## src/rtl/core_pkg.sv

```systemverilog
// ----------------------------------------------------------------------------
// core_pkg
// Constants and types shared by the exec and memory stages of the dual-slot
// pipeline.
//   OP_LOAD / OP_STORE : upper-slot opcodes (inst[63:58])
//   BUBBLE_INST        : the no-op bundle. It is the value inserted while a
//                        stage is stalled or reset.
//   mem_state_t        : memory-stage sequencing states
// ----------------------------------------------------------------------------
package core_pkg;

    localparam logic [5:0]  OP_LOAD     = 6'b010000;
    localparam logic [5:0]  OP_STORE    = 6'b010001;
    localparam logic [63:0] BUBBLE_INST = {3'b111, 29'b0, 3'b111, 29'b0};

    typedef enum logic [0:0] {
        IDLE = 1'b0,
        WAIT = 1'b1
    } mem_state_t;

    function automatic logic is_store_op(input logic [63:0] bundle);
        return bundle[63:58] == OP_STORE;
    endfunction

endpackage

```

## src/rtl/mem_hold_reg.sv

```systemverilog
// ----------------------------------------------------------------------------
// mem_hold_reg
// Parks the parts of a load bundle that do not come from memory while the
// BRAM read is in flight. These parts are the bundle, the destination
// registers, the write-enables, and the lower-slot result. Holding them lets
// both slots reach writeback in the same cycle.
// Ports:
//   clk, rstn        clock, synchronous active-low reset (clears flags only)
//   load_en_i        capture enable (a load accepted this cycle)
//   inst_i           64-bit bundle
//   u_rt_i/_flag_i   upper destination register / write-enable
//   l_tdata_i        lower-slot result
//   l_rt_i/_flag_i   lower destination register / write-enable
//   *_o              held copies of the above
// ----------------------------------------------------------------------------
module mem_hold_reg
    import core_pkg::*;
(
    input  logic        clk,
    input  logic        rstn,
    input  logic        load_en_i,
    input  logic [63:0] inst_i,
    input  logic [4:0]  u_rt_i,
    input  logic        u_rt_flag_i,
    input  logic [31:0] l_tdata_i,
    input  logic [4:0]  l_rt_i,
    input  logic        l_rt_flag_i,
    output logic [63:0] inst_o,
    output logic [4:0]  u_rt_o,
    output logic        u_rt_flag_o,
    output logic [31:0] l_tdata_o,
    output logic [4:0]  l_rt_o,
    output logic        l_rt_flag_o
);

    logic [63:0] inst_q;
    logic [4:0]  u_rt_q;
    logic        u_rt_flag_q;
    logic [31:0] l_tdata_q;
    logic [4:0]  l_rt_q;
    logic        l_rt_flag_q;

    // Flags are cleared on reset so that a stale hold can never enable a
    // register write. The data fields are only meaningful when paired with a
    // flag.
    always_ff @(posedge clk) begin
        if (!rstn) begin
            u_rt_flag_q <= 1'b0;
            l_rt_flag_q <= 1'b0;
        end else if (load_en_i) begin
            u_rt_flag_q <= u_rt_flag_i;
            l_rt_flag_q <= l_rt_flag_i;
        end
    end

    always_ff @(posedge clk) begin
        if (load_en_i) begin
            inst_q    <= inst_i;
            u_rt_q    <= u_rt_i;
            l_tdata_q <= l_tdata_i;
            l_rt_q    <= l_rt_i;
        end
    end

    assign inst_o      = inst_q;
    assign u_rt_o      = u_rt_q;
    assign u_rt_flag_o = u_rt_flag_q;
    assign l_tdata_o   = l_tdata_q;
    assign l_rt_o      = l_rt_q;
    assign l_rt_flag_o = l_rt_flag_q;

endmodule

```

## src/rtl/mem_stage.sv

```systemverilog
// ----------------------------------------------------------------------------
// mem_stage
// Memory stage of the dual-slot pipeline. The upper slot [63:32] performs
// loads and stores against a synchronous BRAM with RD_LAT cycles of read
// latency. The lower slot [31:0] passes straight through.
//
// A load stalls exec (mem_stall) until the read data is available. The load
// then retires both slots to writeback together.
//
// Ports:
//   clk, rstn                  clock, synchronous active-low reset
//   ex_to_mem_ready            upper slot of inst is a load
//   inst                       bundle from exec
//   u_tdata / u_sdata          upper result (word address) / store data
//   u_rt / u_rt_flag           upper destination register / write-enable
//   l_tdata / l_rt / l_rt_flag lower result / destination / write-enable
//   mem_stall                  combinational hold request to exec
//   dmem_en/we/addr/din/dout   BRAM port
//   inst_to_wb, u_wdata, l_wdata, *_rt_to_wb, *_rt_flag_to_wb
//                              registered writeback bundle
// ----------------------------------------------------------------------------
module mem_stage
    import core_pkg::*;
#(
    parameter int ADDR_W = 17,
    parameter int RD_LAT = 2
) (
    input  logic              clk,
    input  logic              rstn,
    input  logic              ex_to_mem_ready,
    input  logic [63:0]       inst,
    input  logic [31:0]       u_tdata,
    input  logic [31:0]       u_sdata,
    input  logic [4:0]        u_rt,
    input  logic              u_rt_flag,
    input  logic [31:0]       l_tdata,
    input  logic [4:0]        l_rt,
    input  logic              l_rt_flag,
    output logic              mem_stall,
    output logic              dmem_en,
    output logic              dmem_we,
    output logic [ADDR_W-1:0] dmem_addr,
    output logic [31:0]       dmem_din,
    input  logic [31:0]       dmem_dout,
    output logic [63:0]       inst_to_wb,
    output logic [31:0]       u_wdata,
    output logic [31:0]       l_wdata,
    output logic [4:0]        u_rt_to_wb,
    output logic [4:0]        l_rt_to_wb,
    output logic              u_rt_flag_to_wb,
    output logic              l_rt_flag_to_wb
);

    localparam int              CNT_W = $clog2(RD_LAT + 1);
    localparam logic [CNT_W-1:0] LAT_C = CNT_W'(RD_LAT);

    mem_state_t       state_q, state_d;
    logic [CNT_W-1:0] cnt_q, cnt_d;
    logic [63:0]      inst_wb_q, inst_wb_d;
    logic [31:0]      u_wdata_q, u_wdata_d;
    logic [31:0]      l_wdata_q, l_wdata_d;
    logic [4:0]       u_rt_q, u_rt_d;
    logic [4:0]       l_rt_q, l_rt_d;
    logic             u_flag_q, u_flag_d;
    logic             l_flag_q, l_flag_d;

    logic        is_idle, is_load, is_st, lat_done, hold_en;
    logic [63:0] h_inst;
    logic [4:0]  h_u_rt, h_l_rt;
    logic        h_u_flag, h_l_flag;
    logic [31:0] h_l_tdata;

    // The address bits of u_tdata above the BRAM depth are deliberately
    // ignored. The memory is word-addressed and has no wrap detection.
    logic unused_addr_hi;
    assign unused_addr_hi = ^u_tdata[31:ADDR_W];

    assign is_idle  = (state_q == IDLE);
    assign is_load  = ex_to_mem_ready;
    // The load flag takes priority if exec ever marks a store opcode as a load.
    assign is_st    = is_store_op(inst) & ~is_load;
    assign lat_done = (state_q == WAIT) && (cnt_q == LAT_C);
    assign hold_en  = is_idle & is_load;

    // The BRAM is only touched from IDLE. Inputs seen during WAIT are bubbles.
    assign dmem_en   = is_idle & (is_load | is_st);
    assign dmem_we   = is_idle & is_st;
    assign dmem_addr = u_tdata[ADDR_W-1:0];
    assign dmem_din  = u_sdata;

    // The stall is high on the cycle a load is accepted and on every WAIT
    // cycle except the last. Dropping it one cycle early lets exec present
    // the next bundle exactly when this stage returns to IDLE.
    assign mem_stall = is_idle ? is_load : ~lat_done;

    mem_hold_reg u_hold (
        .clk         (clk),
        .rstn        (rstn),
        .load_en_i   (hold_en),
        .inst_i      (inst),
        .u_rt_i      (u_rt),
        .u_rt_flag_i (u_rt_flag),
        .l_tdata_i   (l_tdata),
        .l_rt_i      (l_rt),
        .l_rt_flag_i (l_rt_flag),
        .inst_o      (h_inst),
        .u_rt_o      (h_u_rt),
        .u_rt_flag_o (h_u_flag),
        .l_tdata_o   (h_l_tdata),
        .l_rt_o      (h_l_rt),
        .l_rt_flag_o (h_l_flag)
    );

    always_comb begin
        state_d   = state_q;
        cnt_d     = cnt_q;
        inst_wb_d = BUBBLE_INST;
        u_wdata_d = u_wdata_q;
        l_wdata_d = l_wdata_q;
        u_rt_d    = u_rt_q;
        l_rt_d    = l_rt_q;
        u_flag_d  = 1'b0;
        l_flag_d  = 1'b0;
        case (state_q)
            IDLE: begin
                if (is_load) begin
                    // Writeback sees a bubble until the read data returns.
                    state_d = WAIT;
                    cnt_d   = CNT_W'(1);
                end else begin
                    inst_wb_d = inst;
                    u_wdata_d = u_tdata;
                    l_wdata_d = l_tdata;
                    u_rt_d    = u_rt;
                    l_rt_d    = l_rt;
                    // A store has no register result.
                    u_flag_d  = u_rt_flag & ~is_st;
                    l_flag_d  = l_rt_flag;
                end
            end
            WAIT: begin
                if (lat_done) begin
                    state_d   = IDLE;
                    cnt_d     = '0;
                    inst_wb_d = h_inst;
                    u_wdata_d = dmem_dout;
                    l_wdata_d = h_l_tdata;
                    u_rt_d    = h_u_rt;
                    l_rt_d    = h_l_rt;
                    u_flag_d  = h_u_flag;
                    l_flag_d  = h_l_flag;
                end else begin
                    cnt_d = cnt_q + CNT_W'(1);
                end
            end
            default: state_d = IDLE;
        endcase
    end

    always_ff @(posedge clk) begin
        if (!rstn) begin
            state_q   <= IDLE;
            cnt_q     <= '0;
            inst_wb_q <= BUBBLE_INST;
            u_wdata_q <= '0;
            l_wdata_q <= '0;
            u_rt_q    <= '0;
            l_rt_q    <= '0;
            u_flag_q  <= 1'b0;
            l_flag_q  <= 1'b0;
        end else begin
            state_q   <= state_d;
            cnt_q     <= cnt_d;
            inst_wb_q <= inst_wb_d;
            u_wdata_q <= u_wdata_d;
            l_wdata_q <= l_wdata_d;
            u_rt_q    <= u_rt_d;
            l_rt_q    <= l_rt_d;
            u_flag_q  <= u_flag_d;
            l_flag_q  <= l_flag_d;
        end
    end

    assign inst_to_wb      = inst_wb_q;
    assign u_wdata         = u_wdata_q;
    assign l_wdata         = l_wdata_q;
    assign u_rt_to_wb      = u_rt_q;
    assign l_rt_to_wb      = l_rt_q;
    assign u_rt_flag_to_wb = u_flag_q;
    assign l_rt_flag_to_wb = l_flag_q;

endmodule

```

## config.mk

```make
export PLATFORM = asap7
export DESIGN_NAME = mem_stage
export DESIGN_NICKNAME = d
export VERILOG_FILES = /design/src/rtl/core_pkg.sv /design/src/rtl/mem_hold_reg.sv /design/src/rtl/mem_stage.sv
export SDC_FILE = /design/constraint.sdc
export NUM_CORES = 1
export LEC_CHECK = 0
export BUFFER_PORTS_ARGS = -buffer_cell BUFx3_ASAP7_75t_R
export CAP_MARGIN = 40
export CORE_AREA = 1 1 21 21.2
export CORNER = BC
export DETAILED_ROUTE_END_ITERATION = 12
export DIE_AREA = 0 0 22 22.2
export PLACE_DENSITY = 0.66
export RECOVER_POWER = 25
export SETUP_SLACK_MARGIN = 20.0
export SLEW_MARGIN = 20
export SYNTH_ARGS = -nofsm -noshare
export SYNTH_HDL_FRONTEND = slang
export SYNTH_HIERARCHICAL = 1
export SYNTH_MINIMUM_KEEP_SIZE = 0
export SYNTH_SLANG_ARGS = --single-unit
```

## constraint.sdc

```tcl
# times in ps, capacitances in fF
create_clock -name clk -period 310 [get_ports clk]
set_clock_uncertainty 10 [all_clocks]
set_input_delay 93 -clock clk [delete_from_list [all_inputs] [get_ports clk]]
set_output_delay 93 -clock clk [all_outputs]
set_load 3 [all_outputs]
```

* After elaboration in Yosys (flattened, before gate mapping) *
Cells that the tools add are included.

word-level totals
  register bits = 251
  bits in latches = 0
  bits in writable memories = 0
  ROM bits = 0
  input bits = 207
  output and inout port bits = 192
  word-level logic and storage cells = 61
  memories = 0

operators by class
  add/sub/neg operators = 1
  multiply operators = 0
  div/mod/pow operators = 0
  order comparisons = 0
  equality and inequality tests = 5
  shifts and indexed selects = 0
  multiplexer cells = 28
  bitwise gates (word level) = 10
  reductions and logical operators = 2

operators with widths
  cell                                           number
  two-way mux 32 bit                             4
  two-way mux 64 bit                             2
  case mux 32 bit (2 select lines)               2
  case mux 64 bit (2 select lines)               1
  two-way mux 5 bit                              4
  case mux 5 bit (2 select lines)                2
  two-way mux 1 bit                              7
  == test 6 x 5 -> 1 bit, second input constant  1
  case mux 1 bit (2 select lines)                3
  bitwise AND 1 bit                              5
  two-way mux 2 bit                              2
  != test 2 bit, second input constant           2
  NOT 1 bit                                      4
  case mux 2 bit (2 select lines)                1
  adder 2 x 1 -> 2 bit, second input constant    1
  == test 2 bit, second input constant           1
  != test 2 x 1 -> 1 bit, second input constant  1
  AND reduction 2 bit                            1
  logical AND 1 bit                              1
  bitwise OR 1 bit                               1

* Depth between registers and ports, before layout *
Gate-level depths: netlist (run 1).

  depth in word-level cells = 6
  depth in mapped cells = 8

* Cells and area by module *
The synthesis (run 1) kept the hierarchy.

modules (own cells, without submodules)
  module        instances  cells each  area an instance (sq um)  sequential area each (sq um)
  mem_stage     1          787         99.115                    41.699
  mem_hold_reg  1          458         58.947                    31.493

* Worst setup path before layout (run 1) *
Ideal clock, no wire load.

  kind = input -> output
  start point = input port ex_to_mem_ready
  end point = output port mem_stall
  data arrival time = 175.7 ps
  data required time = 207.0 ps
  path slack = 31.3 ps
  cell stages on the path = 5
  cells stage by stage = INVx3 -> NAND2x1 -> NAND2x2 -> BUFx2 -> INVx1

on the way
  longest elaborated chain between the ends = 1

RTL lines
  element             RTL line         source
  start: declaration  mem_stage.sv:30  input logic ex_to_mem_ready,
  two-way mux 1 bit   mem_stage.sv:94  assign mem_stall = is_idle ? is_load : ~lat_done;
  end: declaration    mem_stage.sv:39  output logic mem_stall,

Every way passes these cells.

* Final worst setup path (run 1) *
  start point = register state_q
  end point = output port dmem_en

on the way
  longest elaborated chain between the ends = 2

RTL lines
  element                   RTL line          source
  start: declaration        mem_stage.sv:57   mem_state_t state_q, state_d;
  start signal: assignment  mem_stage.sv:172  state_q <= state_d;
  NOT 1 bit                 --
  bitwise AND 1 bit         mem_stage.sv:86   assign dmem_en = is_idle & (is_load | is_st);
  end: declaration          mem_stage.sv:40   output logic dmem_en,

Every way passes these cells.

==> key figures, run 1 <==
Outcome
  • Outcome: completed

Logic synthesis
  • Post-Syn Area: ~160 um^2
  • Synth Net Count: 1452
  • Largest cells by area after synthesis: DFFHQNx1 (46%), AND2x2 (7.6%), INVx1 (7.0%)
  • Syn. warnings: 33
  • Area share of the largest cell type after synthesis: a little under half
  • Sequential-to-total area share from yosys stat: 46.31%
  • Most numerous cell in the Yosys netlist: INVx1
  • Mapped Avg Cell Area: 0.1270 um^2
  • Cells after Synth: approximately 1.2k
  • Largest area contributor in the synthesized netlist: DFFHQNx1
  • Seq cells post-synth: 251
  • Post-synth ARST share: 0%
  • Synth cell types: 24
  • Synth Flop Type: DFFHQNx1
  • Most instantiated cells after synthesis: INVx1 (253), DFFHQNx1 (251), AND2x2 (138)

Worst setup path
  • Crit path max-delay cell type: DFFHQNx2
  • CP endpoint kind: output pin
  • Crit path to: dmem_en
  • Worst reg-to-reg setup slack: 40 ps
  • FF-to-FF path depth: 7
  • CP max FO: 32
  • Crit path buf inv count: 2
  • Critical path arrival: 200 ps
  • Crit path kind: flop to output pin
  • R2R Path End: l_wdata[9]$_SDFFE_PN0P_
  • Largest delay share family, worst path: flip-flops
  • Worst path max stage delay: 53 ps
  • R2R Path Start: state_q$_SDFF_PN0_
  • Crit path cell chain: BUFx6f, OA21x2, BUFx3
  • WP depth: 3
  • CP startpoint: state_q$_SDFF_PN0_
  • WP data required: 207 ps
  • Worst setup SP type: flop

Finish
  • Non-filler cells, final: between 1.5k and 2k
  • FILL cells: approximately 2k
  • Register area: approximately 73 um^2
  • Layout Nets: about 1.7k
  • Final core utilization: 47.90%
  • Layout cell share with drive strength beyond 1: a little under half
  • N_diodes: 0
  • Multi-input gate area: 60.99 um^2
  • Syn-to-layout area delta: 20.65%

Job
  • Max-cap viol count: 0

Min path
  • HP Class: input port to flop
  • WHS Path Cells: 2

Timing
  • Hold Slack: ~17 ps
  • Worst-Margin Slew: 205.5 ps
  • # setup viols final: 0
  • Fin crit share: 97.73%
  • Min Tclk post-route: 303.0 ps
  • Fmax: 3.301 GHz
  • RSZ-0062 raised after global routing: true
  • Slew headroom: 35.77%
  • Final hold violation count: 0
  • Pins Over Slew Limit: 0

Clock tree
  • CTS root buffer: BUFx4
  • Cts bufs inserted: 30
  • Clk slew on worst S/H paths: between 10 and 15 ps
  • CTS tree: done
  • Clk sink count: 251
  • Clock tree buffer depth: 3
  • Worst-Skew Late Latency: 77 ps
  • H-tree levels: 1

Power
  • Sw Share: 25.19%
  • Logic pwr share: 18.9%
  • Pleak: 116.5 nW
  • Flop pwr share: 45.5%
  • Clock power frac: around 36%
  • Sw power: 0.0008025 W
  • P_int: 0.002383 W
  • Worst VDD drop: 0.004756 V
  • Power per cell area: 16700 mW/mm^2

Routing
  • Final ANT Viol Nets: 0
  • Initial DRC count: 419
  • Vias/cell: 6.910
  • Final WL: 3836 um
  • Via count: roughly 12k
  • Pre-antenna DRT Iters: 6
  • Residual DRC count: 0
  • Routed len/inst: around 2.3 um

Floorplan
  • Initial Utilization: between 30 and 40%
  • Die Wd: roughly 22 um
  • Die Y: 22.20 um
  • Placement Rows: 74
  • DIE AREA: 488.4 um^2
  • Core footprint: ~400 um^2
  • I/O pins: ~400

Global route
  • Gr usage total: 9.076%
  • First-pass GRT wire length: between 5000 and 6000 um
  • GRT overflow: 0
  • Largest net degree at the start of global routing: 82
  • Vias in the first global route: 10.55k

Placement
  • DP HPWL: around 2600 um
  • Gpl congestion: ~0.56
  • Placed Instances: about 1.6k
  • Port bufs: 334
[worst min path at each step]
stage / endpoint / startpoint / slack (ps)
after floorplan: u_hold/inst_o[0]$_DFFE_PP_ / u_hold/inst_o[0]$_DFFE_PP_ / 35
after global placement: u_hold/l_tdata_o[30]$_DFFE_PP_ / u_hold/l_tdata_o[30]$_DFFE_PP_ / 36
after detailed placement: u_hold/l_tdata_o[25]$_DFFE_PP_ / u_hold/l_tdata_o[25]$_DFFE_PP_ / 36
after CTS: u_hold/l_tdata_o[13]$_DFFE_PP_ / l_tdata[13] / 13
after global routing: u_hold/inst_o[57]$_DFFE_PP_ / inst[57] / 10
final: u_hold/inst_o[57]$_DFFE_PP_ / inst[57] / 17
[cell families (layout without fill, tap and decap cells)]
group                  count (synthesis)  in the layout  share of synthesized area [%]
buffers and inverters                405            677                          15.18
AOI/OAI and AO/OA                    326            326                          23.89
and+or+nand+nor                      263            263                          14.62
DFF                                  251            251                          46.31
[power by group through the flow]
stage / combinational, W / sequential (W) / clock [W]
2_1_floorplan: 0.000452 / 0.00148 / 0
3_3_place_gp: 0.000597 / 0.00148 / 0
3_5_place_dp: 0.000600 / 0.00148 / 0
4_1_cts: 0.000605 / 0.00145 / 0.00115
5_1_grt: 0.000631 / 0.00145 / 0.00119
6_report: 0.000603 / 0.00145 / 0.00113
[cell type report]
| type | instances | area share (%) |
|---|---|---|
| sequential | 251 | 38.39 |
| multi-input combinational | 589 | 31.98 |
| timing repair buffer | 366 | 17.03 |
| inverter | 256 | 5.895 |
| clock buffer | 55 | 4.442 |
| tap | 148 | 2.263 |
[cells in the final DEF, fill, tap and decap left out]
cell and instances:
INVx2 1, INVx3 1, INVx1 254, DFFHQNx1 250
AO21x2 40, OA21x2 6, AO21x1 66, OA211x2 74
BUFx12 4, BUFx4f 14, OAI22x1 6, NOR2x1 109
AND2x4 1, BUFx3 348, NAND2x2 2, BUFx24 1
BUFx8 27, BUFx2 14, DFFHQNx2 1, AND3x1 6
AND2x2 137, BUFx6f 10, OR3x2 1, AND5x1 1
NAND2x1 6, AO32x1 60, BUFx4 3, AO221x1 74
[per-layer routing]
layer	vias to the layer above	global-route usage, %	wire (um)
M1	4533	-	-
M2	5890	19.83	1365
M3	819	16.53	1639
M4	239	4.744	545
M5	22	3.475	264
M6	2	0.4861	20
M7	-	0	0
[what timing repair did]
| item | 4_1_cts | 5_1_grt |
|---|---|---|
| setup endpoints to repair | 3 | 3 |
| hold buffers | 0 | 0 |
| pin swaps | 1 | 0 |
| gates resized for setup | 3 | 2 |
| setup buffers | 2 | 3 |
[metrics by stage]
stage	total power, W	area (um^2)	worst slack [ps]	setup TNS (ps)
after floorplan	0.001930	158.1	31.29	0
after global placement	0.002080	182.1	19.14	0
after detailed placement	0.002085	182.1	18.92	0
after CTS	0.003203	190.8	4.572	0
after global routing	0.003274	190.7	-0.8745	-1.298
final	0.003185	190.7	7.031	0
[worst register-to-register path, stage delays in order, from the launching register on]
cell	delay, ps
DFFHQNx2	52
BUFx3	21
BUFx2	15
INVx1	9
BUFx6f	19
AND2x2	94
AO221x1	22
OA211x2	26
[registers in the layout (all words and copies together), names as in the netlist, 2 cells and up]
register / cells
inst_to_wb: 64
u_hold/inst_o: 64
l_wdata: 32
u_hold/l_tdata_o: 32
u_wdata: 32
l_rt_to_wb: 5
u_hold/l_rt_o: 5
u_hold/u_rt_o: 5
u_rt_to_wb: 5
cnt_q: 2
Note: power is estimated with default switching activity, not from simulation.
==> run 2, diff against run 1 <==
--- a/config.mk
+++ b/config.mk
@@ -9,6 +9,7 @@
 export CAP_MARGIN = 40
 export CORE_AREA = 1 1 21 21.2
 export CORNER = BC
+export CTS_CLUSTER_DIAMETER = 30
 export DETAILED_ROUTE_END_ITERATION = 12
 export DIE_AREA = 0 0 22 22.2
 export PLACE_DENSITY = 0.66
==> constraint.sdc (replaced) <==
# times in ps, capacitances in fF
create_clock -name clk -period 380 [get_ports clk]
set_clock_uncertainty 10 [all_clocks]
set_input_delay 114 -clock clk [delete_from_list [all_inputs] [get_ports clk]]
set_output_delay 114 -clock clk [all_outputs]
set_load 3 [all_outputs]
==> run 2 against run 1 <==
Core utilization fell by 0.27 points. Sequential cell count is the same. Sequential share of layout area is 0.21 points higher. Worst setup slack better by 23 ps. Via count is 1.1% lower. Combinational power down 18%. Register-to-register slack improved by 24 ps. Die area is the same. Largest cell class unchanged.
==> key figures, run 2 (synthesized netlist as in run 1, its figures left out) <==
Routing
  • Final WL: 3809 um
  • Vias/cell: 6.859
  • Via count: 11.37k
  • Pre-antenna DRT Iters: 5
  • Routed len/inst: around 2.3 um
  • Final ANT Viol Nets: 0
  • M3 wire length: 1662 um
  • M4 WL: 524 um
  • Residual DRC count: 0
  • M2 WL: about 1400 um
  • Initial DRC count: 337

Global route
  • Vias in the first global route: 10.48k
  • GRT overflow: 0
  • Largest net degree at the start of global routing: 82
  • First-pass GRT wire length: about 5700 um
  • Gr usage total: 8.983%

Clock tree
  • Worst-Skew Late Latency: around 76 ps
  • H-tree levels: 1
  • Cts bufs inserted: 30
  • CTS tree: done
  • Clock tree buffer depth: 3
  • Post-CTS Hold Buffers: 0
  • Clk slew on worst S/H paths: roughly 12 ps
  • Clk sink count: 251
  • Post-cts resize count: 0
  • CTS root buffer: BUFx4

Timing
  • Pins Over Slew Limit: 0
  • # setup viols final: 0
  • Worst-Margin Slew: 245.9 ps
  • Setup TNS: 0 ps
  • Min Tclk post-route: 350.1 ps
  • Final hold violation count: 0
  • Fin crit share: 92.14%
  • Fmax: ~2.9 GHz
  • RSZ-0062 raised after global routing: false
  • Slew headroom: a little under a quarter

Power
  • Pleak: 115.9 nW
  • Power per cell area: ~13000 mW/mm^2
  • Worst VDD drop: 0.003621 V

Placement
  • DP HPWL: 2649 um
  • Placed Instances: about 1.6k
  • Port bufs: approximately 330
  • Gpl congestion: approximately 0.54

Job
  • Max-cap viol count: 0

Min path
  • Hold Crit Start: u_hold/l_tdata_o[1]$_DFFE_PP_
  • HP Class: flop to flop
  • WHS Path Cells: 2
  • Hold endpoint: u_hold/l_tdata_o[1]$_DFFE_PP_

Floorplan
  • Initial Utilization: about two fifths
  • I/O pins: 399
  • Die Y: 22.20 um
  • Die Wd: approximately 22 um
  • Core footprint: 398.1 um^2
  • Placement Rows: 74
  • DIE AREA: 488.4 um^2

Worst setup path
  • WP data required: between 200 and 300 ps
  • Worst setup SP type: flop
  • FF-to-FF path depth: 5
  • R2R Path End: u_hold/inst_o[33]$_DFFE_PP_
  • CP endpoint kind: output pin
  • Crit path kind: flop to output pin
  • CP startpoint: state_q$_SDFF_PN0_
  • Critical path arrival: 226 ps
  • R2R Path Start: state_q$_SDFF_PN0_
  • Worst reg-to-reg setup slack: 64 ps
  • CP max FO: 57

Finish
  • Non-filler cells, final: between 1.5k and 2k
  • Commonest non-fill, non-tap cell in the layout: BUFx3
  • Leading cell types in the layout, fill and taps excluded: BUFx3 (348), INVx1 (254), DFFHQNx1 (251), AND2x2 (138), NOR2x1 (109)
  • Layout cell share with drive strength beyond 1: 44.77%
  • Syn-to-layout area delta: 19.98%
  • Layout Nets: 1698
  • N_diodes: 0

Outcome
  • Outcome: completed
-- run 2: cell type report --
| cell class | count | area, um^2 |
|---|---|---|
| Fill cell | 1994 | 208.5 |
| Sequential cell | 251 | 73.19 |
| Multi-Input combinational cell | 589 | 60.87 |
| Timing Repair Buffer | 363 | 32.54 |
| Inverter | 256 | 11.24 |
| Clock buffer | 51 | 7.480 |
| Tap cell | 148 | 4.316 |
-- run 2: repair_timing --
item                                    in CTS  in global routing
hold endpoints to repair                     0                  0
endpoints found under the setup margin       0                  1
setup buffers                                0                  4
-- run 2: worst max-delay path, cell delays in order, from the launching register on --
cell      delay, ps
DFFHQNx1         49
BUFx6f           26
AND2x2           30
AND2x2           16
BUFx3            14
-- run 2: routing by layer --
| metal | track usage (%) | share of wire [%] | up-vias |
|---|---|---|---|
| M1 | - | - | 4523 |
| M2 | 19.40 | 36 | 5799 |
| M3 | 16.90 | 44 | 781 |
| M4 | 4.258 | 14 | 246 |
| M5 | 3.425 | 6.3 | 22 |
| M6 | 0.4861 | 0.53 | 2 |
| M7 | 0 | 0 | - |
-- run 2: worst max-delay path by stage --
| stage | to | slack, ps | depth (start not counted) |
|---|---|---|---|
| finish | dmem_we | 30 | 4 |
| detailed placement | dmem_en | 47 | 5 |
| floorplan | mem_stall | 59 | 5 |
| global placement | dmem_en | 47 | 5 |
| CTS | dmem_we | 21 | 4 |
| global route | dmem_we | 21 | 4 |
-- run 2: report_power, final --
group | internal, W | switching, W | total (W)
registers | 0.00113 | 0.0000542 | 0.00118
logic | 0.000265 | 0.000229 | 0.000493
clock network | 0.000484 | 0.000357 | 0.000841
-- run 2: per-stage QoR --
step	utilization (%)	setup WS, ps	hold WS (ps)	area, um^2	power [W]
5_1_grt	47.63	21.34	31.61	189.6	0.002587
3_5_place_dp	45.76	47.32	35.96	182.2	0.001701
2_1_floorplan	-	59.29	35.11	158.1	0.001575
4_1_cts	47.64	20.59	33.04	189.7	0.002526
6_report	47.63	29.89	36.34	189.6	0.002515
3_3_place_gp	45.60	46.84	35.86	181.5	0.001695
==> run 3, diff against run 2 <==
--- a/config.mk
+++ b/config.mk
@@ -12,7 +12,7 @@
 export CTS_CLUSTER_DIAMETER = 30
 export DETAILED_ROUTE_END_ITERATION = 12
 export DIE_AREA = 0 0 22 22.2
-export PLACE_DENSITY = 0.66
+export PLACE_DENSITY = 0.68
 export RECOVER_POWER = 25
 export SETUP_SLACK_MARGIN = 20.0
 export SLEW_MARGIN = 20
==> constraint.sdc (replaced) <==
# times in ps, capacitances in fF
create_clock -name clk -period 317 [get_ports clk]
set_clock_uncertainty 10 [all_clocks]
set_input_delay 95.1 -clock clk [delete_from_list [all_inputs] [get_ports clk]]
set_output_delay 95.1 -clock clk [all_outputs]
set_load 3 [all_outputs]
==> run 3 against run 2 <==
Core utilization increased by 0.095 points. Largest cell class unchanged. Largest power group unchanged. First-iteration DRC count increased by 31%. Via count increased by 1.2%. Hold slack got worse by 18 ps.
==> key figures, run 3 (synthesized netlist as in run 1, its figures left out) <==
Outcome
  • Outcome: completed

Timing
  • # setup viols final: 0
  • Fin crit share: 93.43%
  • Fmax: roughly 3.4 GHz
  • Min Tclk post-route: 296.2 ps
  • Final hold violation count: 0
  • Slew headroom: 18.97%
  • Fin worst setup slack: around 21 ps
  • Pins Over Slew Limit: 0
  • RSZ-0062 raised after global routing: true
  • Worst-Margin Slew: roughly 260 ps
  • Setup TNS: 0 ps

Power
  • Power per cell area: 15660 mW/mm^2
  • Worst VDD drop: 0.004659 V
  • Pleak: 115.8 nW

Clock tree
  • Clk slew on worst S/H paths: 13 ps
  • Worst-Skew Late Latency: 78 ps
  • Clk sink count: between 200 and 300
  • Post-CTS Hold Buffers: 0
  • Clock tree buffer depth: 3
  • H-tree levels: 1
  • Cts bufs inserted: 29
  • CTS tree: done
  • CTS root buffer: BUFx4

Worst setup path
  • Worst setup SP type: flop
  • Critical path arrival: 191 ps
  • Worst reg-to-reg setup slack: 26 ps
  • Crit path buf inv count: 3
  • Crit path max-delay cell type: DFFHQNx2
  • Crit path kind: flop to output pin
  • R2R Path Start: cnt_q[0]$_SDFFE_PN0P_
  • CP startpoint: state_q$_SDFF_PN0_
  • Largest delay share family, worst path: buffers and inverters
  • CP max FO: 4
  • Most common cell on crit path: BUFx2
  • Crit path cell chain: BUFx2, BUFx2, OA21x2, BUFx6f
  • CP endpoint kind: output pin
  • Worst path max stage delay: between 40 and 50 ps
  • WP data required: between 200 and 250 ps

Floorplan
  • I/O pins: 399
  • Die Wd: 22 um
  • Placement Rows: 74
  • DIE AREA: 488.4 um^2
  • Die Y: between 20 and 25 um
  • Core footprint: 398.1 um^2
  • Initial Utilization: about two fifths

Min path
  • Hold Crit Start: inst[29]
  • HP Class: input port to flop

Job
  • Max-cap viol count: 0

Routing
  • Final ANT Viol Nets: 0
  • Pre-antenna DRT Iters: 5
  • Via count: ~12k
  • Final WL: 3805 um
  • Vias/cell: 6.918
  • Routed len/inst: approximately 2.3 um
  • Initial DRC count: 443
  • Residual DRC count: 0

Finish
  • Layout cell share with drive strength beyond 1: 45.15%
  • Layout Nets: 1704
  • N_diodes: 0
  • FILL cells: around 2k
  • Register area: 73.21 um^2
  • Leading cell types in the layout, fill and taps excluded: BUFx3 (345), INVx1 (253), DFFHQNx1 (250), AND2x2 (136), NOR2x1 (109)
  • Commonest non-fill, non-tap cell in the layout: BUFx3
  • Non-filler cells, final: 1663
  • Multi-input gate area: 61.05 um^2
  • Syn-to-layout area delta: 20.22%

Placement
  • Gpl congestion: ~0.55
  • Placed Instances: ~1.6k
  • DP Worst Slack: ~28 ps
  • Port bufs: ~330
  • DP HPWL: 2632 um

Global route
  • Gr usage total: between 8 and 9%
  • Vias in the first global route: 10.64k
  • Largest net degree at the start of global routing: 82
  • GRT overflow: 0
  • First-pass GRT wire length: 5700 um
[run 3: routing by layer]
metal  wire length, um  track usage (%)  vias up
M6                   9           0.2174        0
M4                 520            4.290      248
M5                 215            3.065       18
M3                1690            17.29      838
M1                   -                -     4534
M7                   0                0        -
M2                1370            19.40     5867
[run 3: path summary, 6_finish.rpt]
path | endpoint | cells past startpoint
worst max-delay path | dmem_en | 4
worst min-delay path | inst_to_wb[29]$_SDFF_PN1_ | 3
worst max register to register | u_wdata[12]$_SDFFE_PN0P_ | 6
worst min register to register | inst_to_wb[30]$_SDFF_PN1_ | 3
[run 3: through the flow]
step / hold WS (ps) / cell area, um^2 / total power, W / util, %
after floorplan: 35.11 / 158.1 / 0.001888 / -
after global placement: 35.87 / 181.6 / 0.002033 / 45.61
after detailed placement: 35.99 / 182.5 / 0.002041 / 45.85
after CTS: 15.63 / 190.2 / 0.002988 / 47.76
after global routing: 14.46 / 190.0 / 0.003061 / 47.73
final: 18.04 / 190.0 / 0.002977 / 47.73
[run 3: timing repair]
item | CTS | global route
setup buffers | 6 | 2
pin swaps | 1 | 2
setup endpoints to repair | 3 | 3
resized for setup | 2 | 9
gates cloned | 1 | 0
[run 3: where the power goes]
group          leakage (nW)  switching (W)  internal [W]
clock                  5.80       0.000431      0.000533
sequential             39.8      0.0000649       0.00135
combinational          70.2       0.000277      0.000320
[run 3: tightest hold or removal path, cell delays in order]
cell     delay (ps)
BUFx3            11
OAI22x1           7
NAND2x1           6
[run 3: final cells by class]
| type | count | area share [%] |
|---|---|---|
| flip-flops and latches | 251 | 38.53 |
| multi-input cells | 589 | 32.13 |
| clock inverters | 3 | 0.1151 |
| repair buffers | 370 | 17.49 |
| well taps | 148 | 2.271 |
| clock buffers | 46 | 3.553 |
| inverters | 256 | 5.923 |
